===== src/rtl/sector_pkg.sv =====
// Shared encodings for the sector region-growing sequencer and its helpers.
package sector_pkg;

    // Array-wide phase driven onto every cell's state[1:0] input.
    typedef enum logic [1:0] {
        STOP_ST = 2'b00,
        COST_ST = 2'b01,
        ROOT_ST = 2'b10,
        SAVE_ST = 2'b11
    } phase_e;

    // Neighborhood shape selected for a whole pass.
    typedef enum logic {
        C8L16 = 1'b0,
        C16L8 = 1'b1
    } nbh_e;

    // Controller FSM states.
    typedef enum logic [2:0] {
        S_IDLE  = 3'd0,
        S_CLEAR = 3'd1,
        S_GROW  = 3'd2,
        S_COST  = 3'd3,
        S_ROOT  = 3'd4,
        S_SAVE  = 3'd5,
        S_DONE  = 3'd6
    } ctrl_state_e;

    // Larger of two integers, used to size the shared phase timer.
    function automatic int max2(input int a, input int b);
        return (a > b) ? a : b;
    endfunction

endpackage


===== src/rtl/grow_quiet_det.sv =====
// Detects that region growth has settled: counts consecutive quiet cycles
// (no cell transmitting) and flags the cycle in which the run reaches
// QUIET_CYCLES. Held at zero whenever clr is high.
module grow_quiet_det #(
    parameter int QUIET_CYCLES = 9
) (
    input  logic clk,
    input  logic rst_n,
    input  logic clr,
    input  logic any_transmit,
    output logic settled
);

    localparam int QW = $clog2(QUIET_CYCLES + 1);
    localparam logic [QW-1:0] QUIET_MAX = QW'(QUIET_CYCLES);

    logic [QW-1:0] quiet_cnt_q;
    logic [QW-1:0] quiet_cnt_d;

    // Saturating quiet counter; any transmit restarts the run.
    always_comb begin
        quiet_cnt_d = quiet_cnt_q;
        if (clr || any_transmit) begin
            quiet_cnt_d = '0;
        end else if (quiet_cnt_q != QUIET_MAX) begin
            quiet_cnt_d = quiet_cnt_q + QW'(1);
        end
        // Settled in the very cycle the quiet run completes, so the
        // controller can leave GROW on this edge.
        settled = !clr && (quiet_cnt_d == QUIET_MAX);
    end

    // Counter register.
    always_ff @(posedge clk or negedge rst_n) begin
        if (!rst_n) begin
            quiet_cnt_q <= '0;
        end else begin
            quiet_cnt_q <= quiet_cnt_d;
        end
    end

endmodule


===== src/rtl/sector_grow_ctrl.sv =====
// Sequencer for the sector region-growing cell array: clears the cells,
// runs growth until the array goes quiet (or times out), then steps the
// array through COST, ROOT and SAVE and reports completion.
module sector_grow_ctrl
    import sector_pkg::*;
#(
    parameter int QUIET_CYCLES = 9,
    parameter int COST_CYCLES  = 4,
    parameter int ROOT_CYCLES  = 2,
    parameter int TMO_W        = 10,
    parameter int STOP_TMO     = 1023
) (
    input  logic             clk,
    input  logic             rst_n,
    input  logic             start,
    input  logic             abort,
    input  logic             nbh_sel,
    input  logic             any_transmit,
    input  logic             save_ack,
    output logic             run,
    output logic             neighborhood,
    output logic [1:0]       state,
    output logic             busy,
    output logic             done,
    output logic             err,
    output logic [TMO_W-1:0] grow_cycles
);

    localparam int PH_W = $clog2(max2(COST_CYCLES, ROOT_CYCLES) + 1);
    localparam logic [PH_W-1:0]  COST_LOAD = PH_W'(COST_CYCLES - 1);
    localparam logic [PH_W-1:0]  ROOT_LOAD = PH_W'(ROOT_CYCLES - 1);
    localparam logic [TMO_W-1:0] TMO_MAX   = TMO_W'(STOP_TMO);

    ctrl_state_e      st_q, st_d;
    logic [PH_W-1:0]  ph_tmr_q, ph_tmr_d;
    nbh_e             nbh_q, nbh_d;
    logic             err_q, err_d;
    logic [TMO_W-1:0] gc_q, gc_d;
    logic             run_q, run_d;
    phase_e           phase_q, phase_d;
    logic             busy_q, busy_d;
    logic             done_q, done_d;
    logic             settled;

    // Quiet counter only runs while the array is growing.
    grow_quiet_det #(
        .QUIET_CYCLES(QUIET_CYCLES)
    ) u_quiet (
        .clk         (clk),
        .rst_n       (rst_n),
        .clr         (st_q != S_GROW),
        .any_transmit(any_transmit),
        .settled     (settled)
    );

    // Next-state logic; outputs are derived from the next state so the
    // registered outputs always line up with the registered FSM state.
    always_comb begin
        st_d     = st_q;
        ph_tmr_d = ph_tmr_q;
        nbh_d    = nbh_q;
        err_d    = err_q;
        gc_d     = gc_q;
        if (abort) begin
            st_d = S_IDLE;
        end else begin
            case (st_q)
                S_IDLE: begin
                    if (start) begin
                        st_d  = S_CLEAR;
                        nbh_d = nbh_e'(nbh_sel);
                        err_d = 1'b0;
                        gc_d  = '0;
                    end
                end
                S_CLEAR: st_d = S_GROW;
                S_GROW: begin
                    gc_d = gc_q + TMO_W'(1);
                    // Settling takes priority over a coincident timeout.
                    if (settled) begin
                        st_d     = S_COST;
                        ph_tmr_d = COST_LOAD;
                    end else if (gc_d == TMO_MAX) begin
                        st_d  = S_DONE;
                        err_d = 1'b1;
                    end
                end
                S_COST: begin
                    if (ph_tmr_q == '0) begin
                        st_d     = S_ROOT;
                        ph_tmr_d = ROOT_LOAD;
                    end else begin
                        ph_tmr_d = ph_tmr_q - PH_W'(1);
                    end
                end
                S_ROOT: begin
                    if (ph_tmr_q == '0) begin
                        st_d = S_SAVE;
                    end else begin
                        ph_tmr_d = ph_tmr_q - PH_W'(1);
                    end
                end
                S_SAVE:  if (save_ack) st_d = S_DONE;
                S_DONE:  st_d = S_IDLE;
                default: st_d = S_IDLE;
            endcase
        end

        run_d  = (st_d == S_GROW) || (st_d == S_COST) ||
                 (st_d == S_ROOT) || (st_d == S_SAVE);
        busy_d = (st_d != S_IDLE);
        done_d = (st_d == S_DONE);
        case (st_d)
            S_COST:  phase_d = COST_ST;
            S_ROOT:  phase_d = ROOT_ST;
            S_SAVE:  phase_d = SAVE_ST;
            default: phase_d = STOP_ST;
        endcase
    end

    // FSM state and registered outputs.
    always_ff @(posedge clk or negedge rst_n) begin
        if (!rst_n) begin
            st_q     <= S_IDLE;
            ph_tmr_q <= '0;
            nbh_q    <= C8L16;
            err_q    <= 1'b0;
            gc_q     <= '0;
            run_q    <= 1'b0;
            phase_q  <= STOP_ST;
            busy_q   <= 1'b0;
            done_q   <= 1'b0;
        end else begin
            st_q     <= st_d;
            ph_tmr_q <= ph_tmr_d;
            nbh_q    <= nbh_d;
            err_q    <= err_d;
            gc_q     <= gc_d;
            run_q    <= run_d;
            phase_q  <= phase_d;
            busy_q   <= busy_d;
            done_q   <= done_d;
        end
    end

    assign run          = run_q;
    assign neighborhood = nbh_q;
    assign state        = phase_q;
    assign busy         = busy_q;
    assign done         = done_q;
    assign err          = err_q;
    assign grow_cycles  = gc_q;

endmodule


===== config.mk =====
export PLATFORM = asap7
export DESIGN_NAME = sector_grow_ctrl
export DESIGN_NICKNAME = d
export VERILOG_FILES = /design/src/rtl/sector_pkg.sv /design/src/rtl/grow_quiet_det.sv /design/src/rtl/sector_grow_ctrl.sv
export SDC_FILE = /design/constraint.sdc
export NUM_CORES = 1
export LEC_CHECK = 0
export ABC_AREA = 1
export BUFFER_PORTS_ARGS = -buffer_cell BUFx2_ASAP7_75t_R
export CAP_MARGIN = 10
export CORE_ASPECT_RATIO = 0.5
export CORE_UTILIZATION = 45
export CORNER = BC
export DETAILED_ROUTE_END_ITERATION = 6
export MAX_ROUTING_LAYER = M5
export PLACE_DENSITY = 0.71
export SYNTH_ARGS = -nofsm -noshare
export SYNTH_HDL_FRONTEND = slang
export SYNTH_SLANG_ARGS = --single-unit

===== constraint.sdc =====
# times in ps, capacitances in fF
create_clock -name clk -period 455 [get_ports clk]
set_input_delay 0 -clock clk [delete_from_list [all_inputs] [get_ports clk]]
set_output_delay 0 -clock clk [all_outputs]
set_load 2 [all_outputs]

Word level (Yosys, flattened, before mapping)
Cells that the tools add are included.
{ "totals": {"ff_bits": 27, "latchBits": 0, "ram_bits": 0, "mem_bits_ro": 0, "in_bits": 7, "output_inout_bits": 17, "n_memories": 0} }
{ "classes": {"addsub": 3, "multipliers": 0, "div_mod_pow": 0, "order_cmp": 0, "eq_ne": 19, "shift": 0, "muxes": 21, "n_bitwise": 1, "reduce_logical": 15} }
{ "ops": {"columns": ["cell", "count"], "rows": [
  ["$mux W3", 10],
  ["$pmux W10 S2", 1],
  ["$pmux W3 S6", 1],
  ["$eq A3 B3 Y1 const B", 5],
  ["$eq A3 B2 Y1 const B", 4],
  ["$add A10 B1 Y10 const B", 1],
  ["$eq A10 B10 Y1 const B", 1],
  ["$mux W10", 1],
  ["$ne A2 B2 Y1 const B", 5],
  ["$pmux W3 S3", 1],
  ["$mux W4", 2],
  ["$logic_not A3 Y1", 2],
  ["$pmux W2 S3", 1],
  ["$reduce_and A3 Y1", 2],
  ["$reduce_bool A3 Y1", 2],
  ["$reduce_and A5 Y1", 1],
  ["$add A4 B1 Y4 const B", 1],
  ["$eq A4 B4 Y1 const B", 1],
  ["$logic_or A1 B1 Y1", 4],
  ["$ne A4 B4 Y1 const B", 1],
  ["$reduce_and A4 Y1", 1],
  ["$eq A3 B1 Y1 const B", 1],
  ["$mux W1", 3],
  ["$ne A3 B2 Y1 const B", 1],
  ["other kinds (6)", 6]
]} }

Longest topological paths before layout
Gate-level depths: netlist (run 1).
{ "logic_depth": {"ltp_word": 12, "depth_mapped": 11} }

Hierarchy
From an unflattened synthesis (run 1), not the netlist that was laid out.
{ "hier_totals": {"hier_cells": 184, "area_unflattened_um2": 24.465} }
{ "modules_own_cells": {"columns": ["mod", "instances", "cells_per_inst", "area_each_um2", "seq_area_each_um2"], "rows": [
  ["sector_grow_ctrl", 1, 158, 20.879, 8.719],
  ["grow_quiet_det", 1, 26, 3.587, 1.516]
]} }

Worst setup path before layout (run 1)
OpenSTA, ideal clock, no wires.
{ "synth_path": {"path_kind": "register to register", "startpoint": "register st_q[1]", "endpoint": "register ph_tmr_q[0]", "setup_ps": 15.5, "t_arrival_ps": 188.9, "path_slack_ps": 250.6, "path_stages_with_launch": 11, "path_buffers": 1, "synth_period_minus_slack_ps": 204.4, "cell_sequence": "DFFASRHQNx1 > INVx2 > AND3x4 > NAND2x2 > OA21x2 > NAND2x2 > NAND2x2 > AND3x1 > BUFx6f > NAND2x2 > OAI21x1"} }
{ "synth_via": {"elab_chain_len": 7, "elab_cells_between_ends": 14, "classes_between": "eq/ne (7); mux (2); reduce/logical (5)"} }
{ "synth_rtl": {"columns": ["element", "line", "source"], "rows": [
  ["start, declared", "sector_grow_ctrl.sv:34", "ctrl_state_e st_q, st_d;"],
  ["start signal, assigned", "sector_grow_ctrl.sv:134", "st_q <= st_d;"],
  ["$ne A3 B2 Y1", "sector_grow_ctrl.sv:51", ".clr (st_q != S_GROW),"],
  ["$logic_or A1 B1 Y1", "grow_quiet_det.sv:23", "if (clr || any_transmit) begin"],
  ["$mux W4", "grow_quiet_det.sv:23", null],
  ["$eq A4 B4 Y1", "grow_quiet_det.sv:30", "settled = !clr && (quiet_cnt_d == QUIET_MAX);"],
  ["$logic_and A1 B1 Y1", "grow_quiet_det.sv:30", null],
  ["$ne A2 B2 Y1 (no source line)", null, null],
  ["$reduce_and A4 Y1 (no source line)", null, null],
  ["end signal, assigned", "sector_grow_ctrl.sv:135", "ph_tmr_q <= ph_tmr_d;"],
  ["end, declared", "sector_grow_ctrl.sv:35", "logic [PH_W-1:0] ph_tmr_q, ph_tmr_d;"]
]} }
Parallel ways exist; a longest one is shown, timed or not.
A chain may end at the register's enable or synchronous reset.

Final worst setup path (run 1)
Ends and elaborated chain as after synthesis.

==> results of run 1 <==
area by class of cell:
class | count | share of cell area [%]
Tap cell | 36 | 3.61
Timing Repair Buffer | 33 | 8.26
Tie cell | 27 | 4.06
Inverter | 40 | 6.56
Sequential cell | 27 | 35.2
Multi-Input combinational cell | 106 | 41.4
Clock buffer | 4 | 1.00
cell families after synthesis:
kind of cell | count (synthesis)
buffers and inverters | 41
other | 1
flip-flops | 27
XOR/XNOR | 4
AO/OA/AOI/OAI | 33
AND/OR/NAND/NOR | 69
power by group:
group	internal [mW]	switching, mW
Clock	0.0119	0.0260
Combinational	0.0326	0.0412
Sequential	0.0756	0.0173
Total	0.120	0.0845
per-stage QoR:
| stage | hold slack, ps | setup slack, ps | std cells |
|---|---|---|---|
| after floorplan | -16.9 | 251 | 201 |
| after global placement | 14.8 | 233 | 259 |
| after detailed placement | 14.9 | 229 | 259 |
| after CTS | 3.71 | 225 | 273 |
| after global routing | 4.44 | 219 | 273 |
| final | 4.28 | 223 | 273 |
state kept, by name, summed over array words and instances, names as in the netlist:
| register | cells |
|---|---|
| st_q | 3 |
| ph_tmr_q | 3 |
| neighborhood | 1 |
| run | 1 |
| u_quiet.quiet_cnt_q | 4 |
| grow_cycles | 10 |
| state | 2 |
| err | 1 |
| busy | 1 |
| done | 1 |
how the worst min path moves through the flow:
| stage | to | slack [ps] |
|---|---|---|
| 2_1_floorplan | busy | -17 |
| 3_3_place_gp | neighborhood | 15 |
| 3_5_place_dp | neighborhood | 15 |
| 4_1_cts | grow_cycles[1] | 4 |
| 5_1_grt | grow_cycles[1] | 4 |
| 6_report | ph_tmr_q[1] | 4 |
worst register-to-register path, stage delays in order (launching register included):
cell,delay (ps)
DFFASRHQNx1,65
INVx2,13
AND3x4,24
NAND2x2,12
OA21x2,21
NAND2x2,10
NAND2x2,10
AND3x1,45
NAND2x2,13
OAI21x1,7
placed cells by master (no fill, tap or decap), types with 7 or more instances in the layout:
cell type / count
NAND2x2: 8
AO21x1: 7
INVx1: 32
DFFASRHQNx1: 27
TIEHIx1: 27
OA21x2: 8
BUFx2: 37
NAND2x1: 16
NOR2x1: 9
NOR2x2: 7
AND3x1: 8
layer usage:
layer | share of wire (%) | global-route usage, % | vias to the layer above
M1 | - | - | 644
M2 | 39 | 12.5 | 864
M3 | 51 | 13.3 | 58
M4 | 6.0 | 1.76 | 20
M5 | 3.5 | 1.87 | 0
M6 | 0 | - | 0
M7 | 0 | - | -
==> impl_results.md, run 1 <==
* Pins over their slew limit at 0
* Area of placed instances at 28.1 um2
* PwrDens at 7030 mW/mm2
* Worst skew pair latency at 37 ps
* Overall Power at 205 uW
* CTS resizes at 0
* Slew HR at 72.4%
* Leakage at 14.6 nW
* I/O pin cnt at 24
* Crit path DAT at 258 ps
* Top post-synthesis cells by area: DFFASRHQNx1 42%, INVx1 5.7%, NAND2x1 5.7%
* Multi-input logic area at 12.0 um2
* Post-synthesis sequential area ratio at 42.0%
* Port bufs at 23
* Postcts setup bufs at 0
* Netlist cell types at 32
* Most used cell, CP: NAND2x2
* Worst reg-to-reg setup slack at 223 ps
* XOR/XNOR share of the synthesized area at 2.69%
* Initial Util at 48.4%
* VDD IR max at 0.00241 V
* Cell area after layout at 29.1 um2
* Root Driver: BUFx2
* Routed wire per std cell at 1.47 um
* Yosys warnings at 1
* Cell taking the most area after synthesis: DFFASRHQNx1
* Max Fclk at 4320 MHz
* Post-DP HPWL at 324 um
* Global-route wire length before repair at 695 um
* Synthesized area at 24.4 um2
* Worst hold path type: in2async
* Vias/cell at 5.81
* Critical-path cell list: INVx2, AND3x4, NAND2x2, OA21x2, NAND2x2, NAND2x2, AND3x1, NAND2x2, OAI21x1
* CTS clk-pin slew, worst paths at 33 ps
* Routed length on M3 at 204 um
* GRT overflow at 0
* Layout Nets at 245
* Area growth, synth to finish at 19.4%
* Remaining DRCs at 0
* Clock Tree Buf Depth at 2
* Fill count at 275
* Levels on crit path at 9
* Worst Setup SP: st_q[1]
* Width of the die at 12.4 um
* Fin util at 57.8%
* # rows at 18
* Sink Count at 27
* DRT antenna net count at 0
* Worst Reg-to-Reg Cells at 9
* Synthesized area per cell at 0.139 um2
* Routed Wire Length at 402 um
* GPL Wtd Cong at 0.572
* Critical Path Sink: ph_tmr_q[0]
* Top-area cell type share of the netlist area at 42.0%
* Largest family of logic cells by synthesized area: simple AND/OR/NAND/NOR gates
* Antenna cells at 0
* CTS hold repair buffers at 10
* Final Hold Fails at 0
* Wire length on M4 at 24 um
* Most used DFF post-synth: DFFASRHQNx1
* Die height at 7.20 um
* Worst path required time at 482 ps
* M2 Wirelength at 158 um
* Crit end category: flip-flop
* Crit path kind: reg2reg
* Depth of the CTS H-tree at 1
* Cells after Synth at 175
* Die ar. at 89.4 um2
* Period utilisation layout at 50.9%
* Post-synthesis simple-gate area fraction at 31.7%
* Family with the most delay on the worst path: simple AND/OR/NAND/NOR gates
* Status: complete, no violations
* Initial DRC count at 39
* Cts bufs inserted at 3
* Final setup vio count at 0
* FF-to-FF Start: st_q[1]
* Most common cell in the synthesized netlist: INVx1
* GRT Total Usage at 7.92%
* Critical path launch point type: flip-flop
* R2R Path End: ph_tmr_q[0]
* Register bit total from synthesis at 27
* Critical path's slowest cell: DFFASRHQNx1
* Worst-Margin Slew at 88.4 ps
* Proportion of layout cells with a drive suffix above 1 at 34.2%
* Post-synth top cells: 32 x INVx1, 27 x DFFASRHQNx1, 16 x NAND2x1, 9 x NOR2x1
* Clk_skew at 3.65 ps
* Max Cap Viol at 0
* Peak per-stage delay on the critical path at 65 ps
* Core area at 50.4 um2
* WP buf/inv at 1
* RSZ-0062 raised after global routing: false
* Compound-cell area share of the yosys netlist at 15.0%
* Vias at 1586
* Vias in the first global route at 1622
* Register area at 10.2 um2
* Post-synthesis adder-cell area fraction at 0%
* Setup TNS at 0 ps
* Final Critical Period at 232 ps
* DR pass1 iterations at 3
* Worst-path maximum fanout at 6
* CTS tree: built
* Post-synth ARST share at 100%
* Largest net degree at the start of global routing at 28
(Power assumes the default switching activity.)
==> inputs of run 2 (changes only) <==
--- a/config.mk
+++ b/config.mk
@@ -13,7 +13,7 @@
 export CORNER = BC
 export DETAILED_ROUTE_END_ITERATION = 6
 export MAX_ROUTING_LAYER = M5
-export PLACE_DENSITY = 0.71
+export PLACE_DENSITY = 0.74
 export SYNTH_ARGS = -nofsm -noshare
 export SYNTH_HDL_FRONTEND = slang
 export SYNTH_SLANG_ARGS = --single-unit
==> constraint.sdc (replaced) <==
# times in ps, capacitances in fF
create_clock -name clk -period 191 [get_ports clk]
set_input_delay 0 -clock clk [delete_from_list [all_inputs] [get_ports clk]]
set_output_delay 0 -clock clk [all_outputs]
set_load 2 [all_outputs]
==> run 2 against run 1 <==
Effect of this change:
- the flow now finishes with violations (negative setup slack)
- worst hold slack lost 1.2 ps
- count of clock-buffer cells in the layout unchanged
- wire length increased by 10%
- power rose to 2.7 times the previous value
- sequential cell count is the same
- critical path type unchanged
==> impl_results.md, run 2 (synthesis gave the netlist of run 1 again) <==
* Worst hold path type: in2reg
* Worst Reg-to-Reg Cells at 9 (unchanged)
* Worst slack at placement at -11.1 ps (-240 ps)
* R2R Path End: run
* Die ar. at 89.4 um2 (unchanged)
* Vias in the first global route at 1799 (+11%)
* DRT antenna net count at 0 (unchanged)
* Crit path kind: reg2reg
* Overall Power at 548 uW (+170%)
* CTS tree: built
* Most common cell after layout, fill and taps aside: BUFx3
* Die height at 7.20 um (unchanged)
* Max reg flops at 10 (unchanged)
* Root Driver: BUFx2
* VDD IR max at 0.00451 V (+87%)
* Worst-path maximum fanout at 4 (-2)
* Period utilisation layout at 107% (+56 points)
* Worst skew pair latency at 37 ps (about the same)
* Area growth, synth to finish at 34.7%
* Core area at 50.4 um2 (unchanged)
* Clock Tree Buf Depth at 2 (unchanged)
* Largest net degree at the start of global routing at 28 (unchanged)
* Worst path required time at 216 ps (-266 ps)
* GRT overflow at 0 (unchanged)
* PwrDens at 16700 mW/mm2 (+140%)
* Cts bufs inserted at 3 (unchanged)
* Worst reg-to-reg setup slack at -14 ps (-237 ps)
* CTS clk-pin slew, worst paths at 32 ps (about the same)
* Antenna cells at 0 (unchanged)
* Max Fclk at 4880 MHz (+13%)
* Initial Util at 48.4% (unchanged)
* Max Cap Viol at 0 (unchanged)
* Proportion of layout cells with a drive suffix above 1 at 44.4% (+10 points)
* Leakage at 19.5 nW (+34%)
* Width of the die at 12.4 um (unchanged)
* Port bufs at 23 (unchanged)
* Crit end category: flip-flop
* Final Hold Fails at 0 (unchanged)
* Routed wire per std cell at 1.41 um (-4.1%)
* GRT Total Usage at 8.66% (+0.74 points)
* Routed Wire Length at 442 um (+10%)
* Remaining DRCs at 0 (unchanged)
* Initial DRC count at 36 (-7.7%)
* Hold Crit Endpoint: grow_cycles[1]
* FF-to-FF Start: grow_cycles[0]
* Depth of the CTS H-tree at 1 (unchanged)
* WHS Path Cells at 5
* Final WS setup at -13.8 ps (-237 ps)
* Vias/cell at 5.73 (-1.5%)
* GPL Wtd Cong at 0.529 (-7.5%)
* Crit path DAT at 230 ps (-29 ps)
* Sink Count at 27 (unchanged)
* Final Critical Period at 205 ps (-26.8 ps)
* Vias at 1792 (+13%)
* Layout Nets at 285 (+16%)
* Failing checks: negative setup slack
* RSZ-0062 raised after global routing: true
* Worst-Margin Slew at 88.3 ps (-0.105 ps)
* Critical path launch point type: flip-flop
* Global-route wire length before repair at 770 um (+11%)
* Post-DP HPWL at 351 um (+8.4%)
* # rows at 18 (unchanged)
* Hold path startpoint: abort
* Final setup vio count at 14 (+14)
* Slew HR at 72.4% (about the same)
* DR pass1 iterations at 2 (-1)
* Status: complete, but fails checks
* I/O pin cnt at 24 (unchanged)
* Most frequent cells in the layout: 41 x BUFx3, 35 x BUFx2, 30 x INVx1, 27 x DFFASRHQNx1, 27 x TIEHIx1
* Clk_skew at 3.18 ps (-0.466 ps)
* Pins over their slew limit at 0 (unchanged)
run 2: area by class of cell:
class | count | area [um2]
well taps | 36 | 1.05
fillers | 266 | 17.6
flip-flops and latches | 27 | 10.2
repair buffers | 73 | 5.99
tie cells | 27 | 1.18
multi-input cells | 106 | 12.1
clock buffers | 4 | 0.292
inverters | 40 | 1.94
run 2: worst max-delay path, stage by stage, from the launching register on:
cell	delay (ps)
DFFASRHQNx1	53
NOR2x2	17
NAND2x2	17
NOR2x2	13
AOI21x1	14
NOR3x1	15
AOI21x1	13
OAI21x1	14
OR2x2	23
NAND2x1	10
run 2: where the power goes:
part / total [mW] / internal, mW / switching, mW
Clock: 0.0911 / 0.0282 / 0.0629
Combinational: 0.252 / 0.123 / 0.129
Sequential: 0.204 / 0.180 / 0.0242
Total: 0.548 / 0.332 / 0.216
run 2: worst max-delay path by stage:
stage                              start          end  slack (ps)  depth (start not counted)
after floorplan                  st_q[1]  ph_tmr_q[0]         -12                         10
after global placement    grow_cycles[0]          run          -9                          9
after detailed placement  grow_cycles[0]          run         -11                          9
after CTS                 grow_cycles[0]          run         -13                          9
after global routing      grow_cycles[0]          run         -20                          9
final                     grow_cycles[0]          run         -14                          9
run 2: per-layer routing:
metal / vias up / wire, um / GRT usage [%]
M7: - / 0 / -
M4: 21 / 37 / 1.49
M3: 98 / 216 / 14.1
M5: 0 / 17 / 2.12
M2: 949 / 171 / 14.6
M6: 0 / 0 / -
M1: 724 / - / -
run 2: metrics by stage:
step	util [%]	setup TNS [ps]	instances	hold WS (ps)	cell area, um2
6_report	65.2	-103	313	3.03	32.8
5_1_grt	65.2	-187	313	1.72	32.8
4_1_cts	64.8	-87.2	311	1.74	32.7
3_5_place_dp	62.5	-61.0	297	16.2	31.5
3_3_place_gp	62.5	-44.0	297	15.4	31.5
2_1_floorplan	-	-82.1	201	-16.9	25.5
run 2: timing repair:
action,in CTS,in global routing
setup buffers,2,2
resized for setup,3,0
hold buffers,8,0
hold endpoints to repair,33,0
endpoints found under the setup margin,14,16
pin swaps,9,9
==> inputs of run 3 (changes only) <==
--- a/config.mk
+++ b/config.mk
@@ -11,8 +11,8 @@
 export CORE_ASPECT_RATIO = 0.5
 export CORE_UTILIZATION = 45
 export CORNER = BC
+export CTS_CLUSTER_SIZE = 20
 export DETAILED_ROUTE_END_ITERATION = 6
-export MAX_ROUTING_LAYER = M5
 export PLACE_DENSITY = 0.74
 export SYNTH_ARGS = -nofsm -noshare
 export SYNTH_HDL_FRONTEND = slang
==> run 3 against run 2 <==
Effect of this change:
- critical path type unchanged
- cell count rose by 0.96%
- largest power group unchanged
- clock skew up 0.28 ps
- sequential share of layout area fell by 0.29 points
- the run still ends with negative setup slack unresolved
- critical path depth unchanged
==> impl_results.md, run 3 (synthesis gave the netlist of run 1 again) <==
* Root Driver: BUFx2
* Final Hold Fails at 0 (unchanged)
* Vias/cell at 5.79 (+1.2%)
* Leakage at 19.7 nW (+1.1%)
* DRT antenna net count at 0 (unchanged)
* GRT Total Usage at 6.78% (-1.9 points)
* Vias at 1830 (+2.1%)
* Global-route wire length before repair at 791 um (+2.7%)
* Critical path launch point type: flip-flop
* Worst Setup SP: grow_cycles[2]
* # rows at 18 (unchanged)
* Max reg flops at 10 (unchanged)
* Status: complete, but fails checks
* Critical path's slowest cell: DFFASRHQNx1
* DR pass1 iterations at 3 (+1)
* GPL Wtd Cong at 0.516 (-2.4%)
* CTS clk-pin slew, worst paths at 33 ps (about the same)
* Initial DRC count at 43 (+19%)
* Peak per-stage delay on the critical path at 54 ps (about the same)
* Core area at 50.4 um2 (unchanged)
* Area growth, synth to finish at 35.9%
* Routed length on M3 at 224 um (+3.7%)
* Pins over their slew limit at 0 (unchanged)
* Area of placed instances at 31.6 um2 (+0.28%)
* Remaining DRCs at 0 (unchanged)
* FF-to-FF Start: grow_cycles[2]
* Cell area after layout at 33.1 um2 (+0.93%)
* Proportion of layout cells with a drive suffix above 1 at 45.4% (+0.95 points)
* Most common cell after layout, fill and taps aside: BUFx3
* Final WS setup at -15.7 ps (-1.86 ps)
* Clock Tree Buf Depth at 2 (unchanged)
* Overall Power at 553 uW (+0.97%)
* Initial Util at 48.4% (unchanged)
* Width of the die at 12.4 um (unchanged)
* Die height at 7.20 um (unchanged)
* Wire length on M4 at 38 um (+2.7%)
* Vias in the first global route at 1845 (+2.6%)
* Fin util at 65.8% (+0.61 points)
* Clk_skew at 3.46 ps (+0.276 ps)
* VDD IR max at 0.00414 V (-8.0%)
* Max Fclk at 4840 MHz (-0.90%)
* Port bufs at 23 (unchanged)
* Max Cap Viol at 0 (unchanged)
* Layout Nets at 288 (+1.1%)
* PwrDens at 16700 mW/mm2 (about the same)
* Critical-path cell list: NOR2x2, NAND2x2, NOR2x2, AOI21x1, NOR3x1, AOI21x1, OAI21x1, OR2x2, NAND2x1
* I/O pin cnt at 24 (unchanged)
* CTS tree: built
* Largest net degree at the start of global routing at 28 (unchanged)
* Worst-Margin Slew at 90.7 ps (+2.43 ps)
* Fill count at 254 (-4.5%)
* Die ar. at 89.4 um2 (unchanged)
* Sink Count at 27 (unchanged)
* Final Critical Period at 207 ps (+1.86 ps)
* Crit end category: flip-flop
* M2 Wirelength at 168 um (-1.8%)
* Crit path DAT at 232 ps (+2 ps)
* Worst-path maximum fanout at 4 (unchanged)
* Non-filler cells, final at 316 (+0.96%)
* Final setup vio count at 11 (-3)
* Slew HR at 71.7% (-0.76 points)
* Multi-input logic area at 12.2 um2 (+0.48%)
* Cts bufs inserted at 3 (unchanged)
* RSZ-0062 raised after global routing: true
* Period utilisation layout at 108% (+0.98 points)
* Setup TNS at -93.1 ps (+9.71 ps)
* Cells after DPL at 298 (+0.34%)
* Crit path kind: reg2reg
* Routed wire per std cell at 1.43 um (+1.5%)
* Most frequent cells in the layout: 43 x BUFx3, 36 x BUFx2, 30 x INVx1, 27 x DFFASRHQNx1, 27 x TIEHIx1
* Failing checks: negative setup slack
* Register area at 10.2 um2 (unchanged)
* Antenna cells at 0 (unchanged)
* Depth of the CTS H-tree at 1 (unchanged)
* Worst skew pair latency at 38 ps (about the same)
* Worst path required time at 216 ps (about the same)
* Routed Wire Length at 453 um (+2.5%)
* Worst hold path type: in2async
* Post-DP HPWL at 357 um (+1.8%)
* GRT overflow at 0 (unchanged)
-- run 3: cell types whose count changed in the layout (fill, tap and decap cells not counted) --
cell	delta
BUFx2	+1
BUFx3	+2
NAND2x1	-1
NAND2x2	+1
-- run 3: metrics by stage --
step	setup slack, ps	hold WS [ps]
detailed placement	-11.6	16.0
finish	-15.7	4.30
global route	-23.7	6.73
floorplan	-12.3	-16.9
CTS	-13.2	1.07
global placement	-9.48	15.3
-- run 3: final cells by class --
cell class	instances	area share (%)
repair buffers	76	18.8
flip-flops and latches	27	30.9
well taps	36	3.17
clock buffers	4	0.880
multi-input cells	106	36.8
inverters	40	5.85
tie cells	27	3.56
-- run 3: power by group --
part / total [mW] / internal (mW) / switching (mW)
clock: 0.0925 / 0.0283 / 0.0642
sequential: 0.205 / 0.180 / 0.0251
combinational: 0.256 / 0.126 / 0.130
-- run 3: worst max-delay path, delay by kind of cell, from the launching register on --
kind	cells	cell delay, ps
simple gates	6	94
flops	1	54
compound gates	3	43
-- run 3: worst paths after layout --
check	to	slack [ps]	cells past startpoint
setup / recovery	run	-16	9
hold / removal	done	4	4
setup reg to reg	run	-16	9
hold reg to reg	grow_cycles[7]	51	2
max in group asynchronous	err	162	4
min in group clk	u_quiet.quiet_cnt_q[2]	7	6
-- run 3: routing by layer --
metal / GRT usage, % / vias up / part of all wire (%)
M7: 0 / - / 0
M6: 0 / 0 / 0
M5: 2.76 / 0 / 4.9
M4: 1.54 / 20 / 8.4
M3: 14.6 / 88 / 49
M2: 14.2 / 991 / 37
M1: - / 731 / -
-- run 3: repair_timing --
item	in CTS	in global routing
setup buffers	4	1
endpoints found under the setup margin	13	16
pin swaps	10	3
endpoints found under the hold margin	35	1
hold buffers	8	1
gates resized for setup	3	1
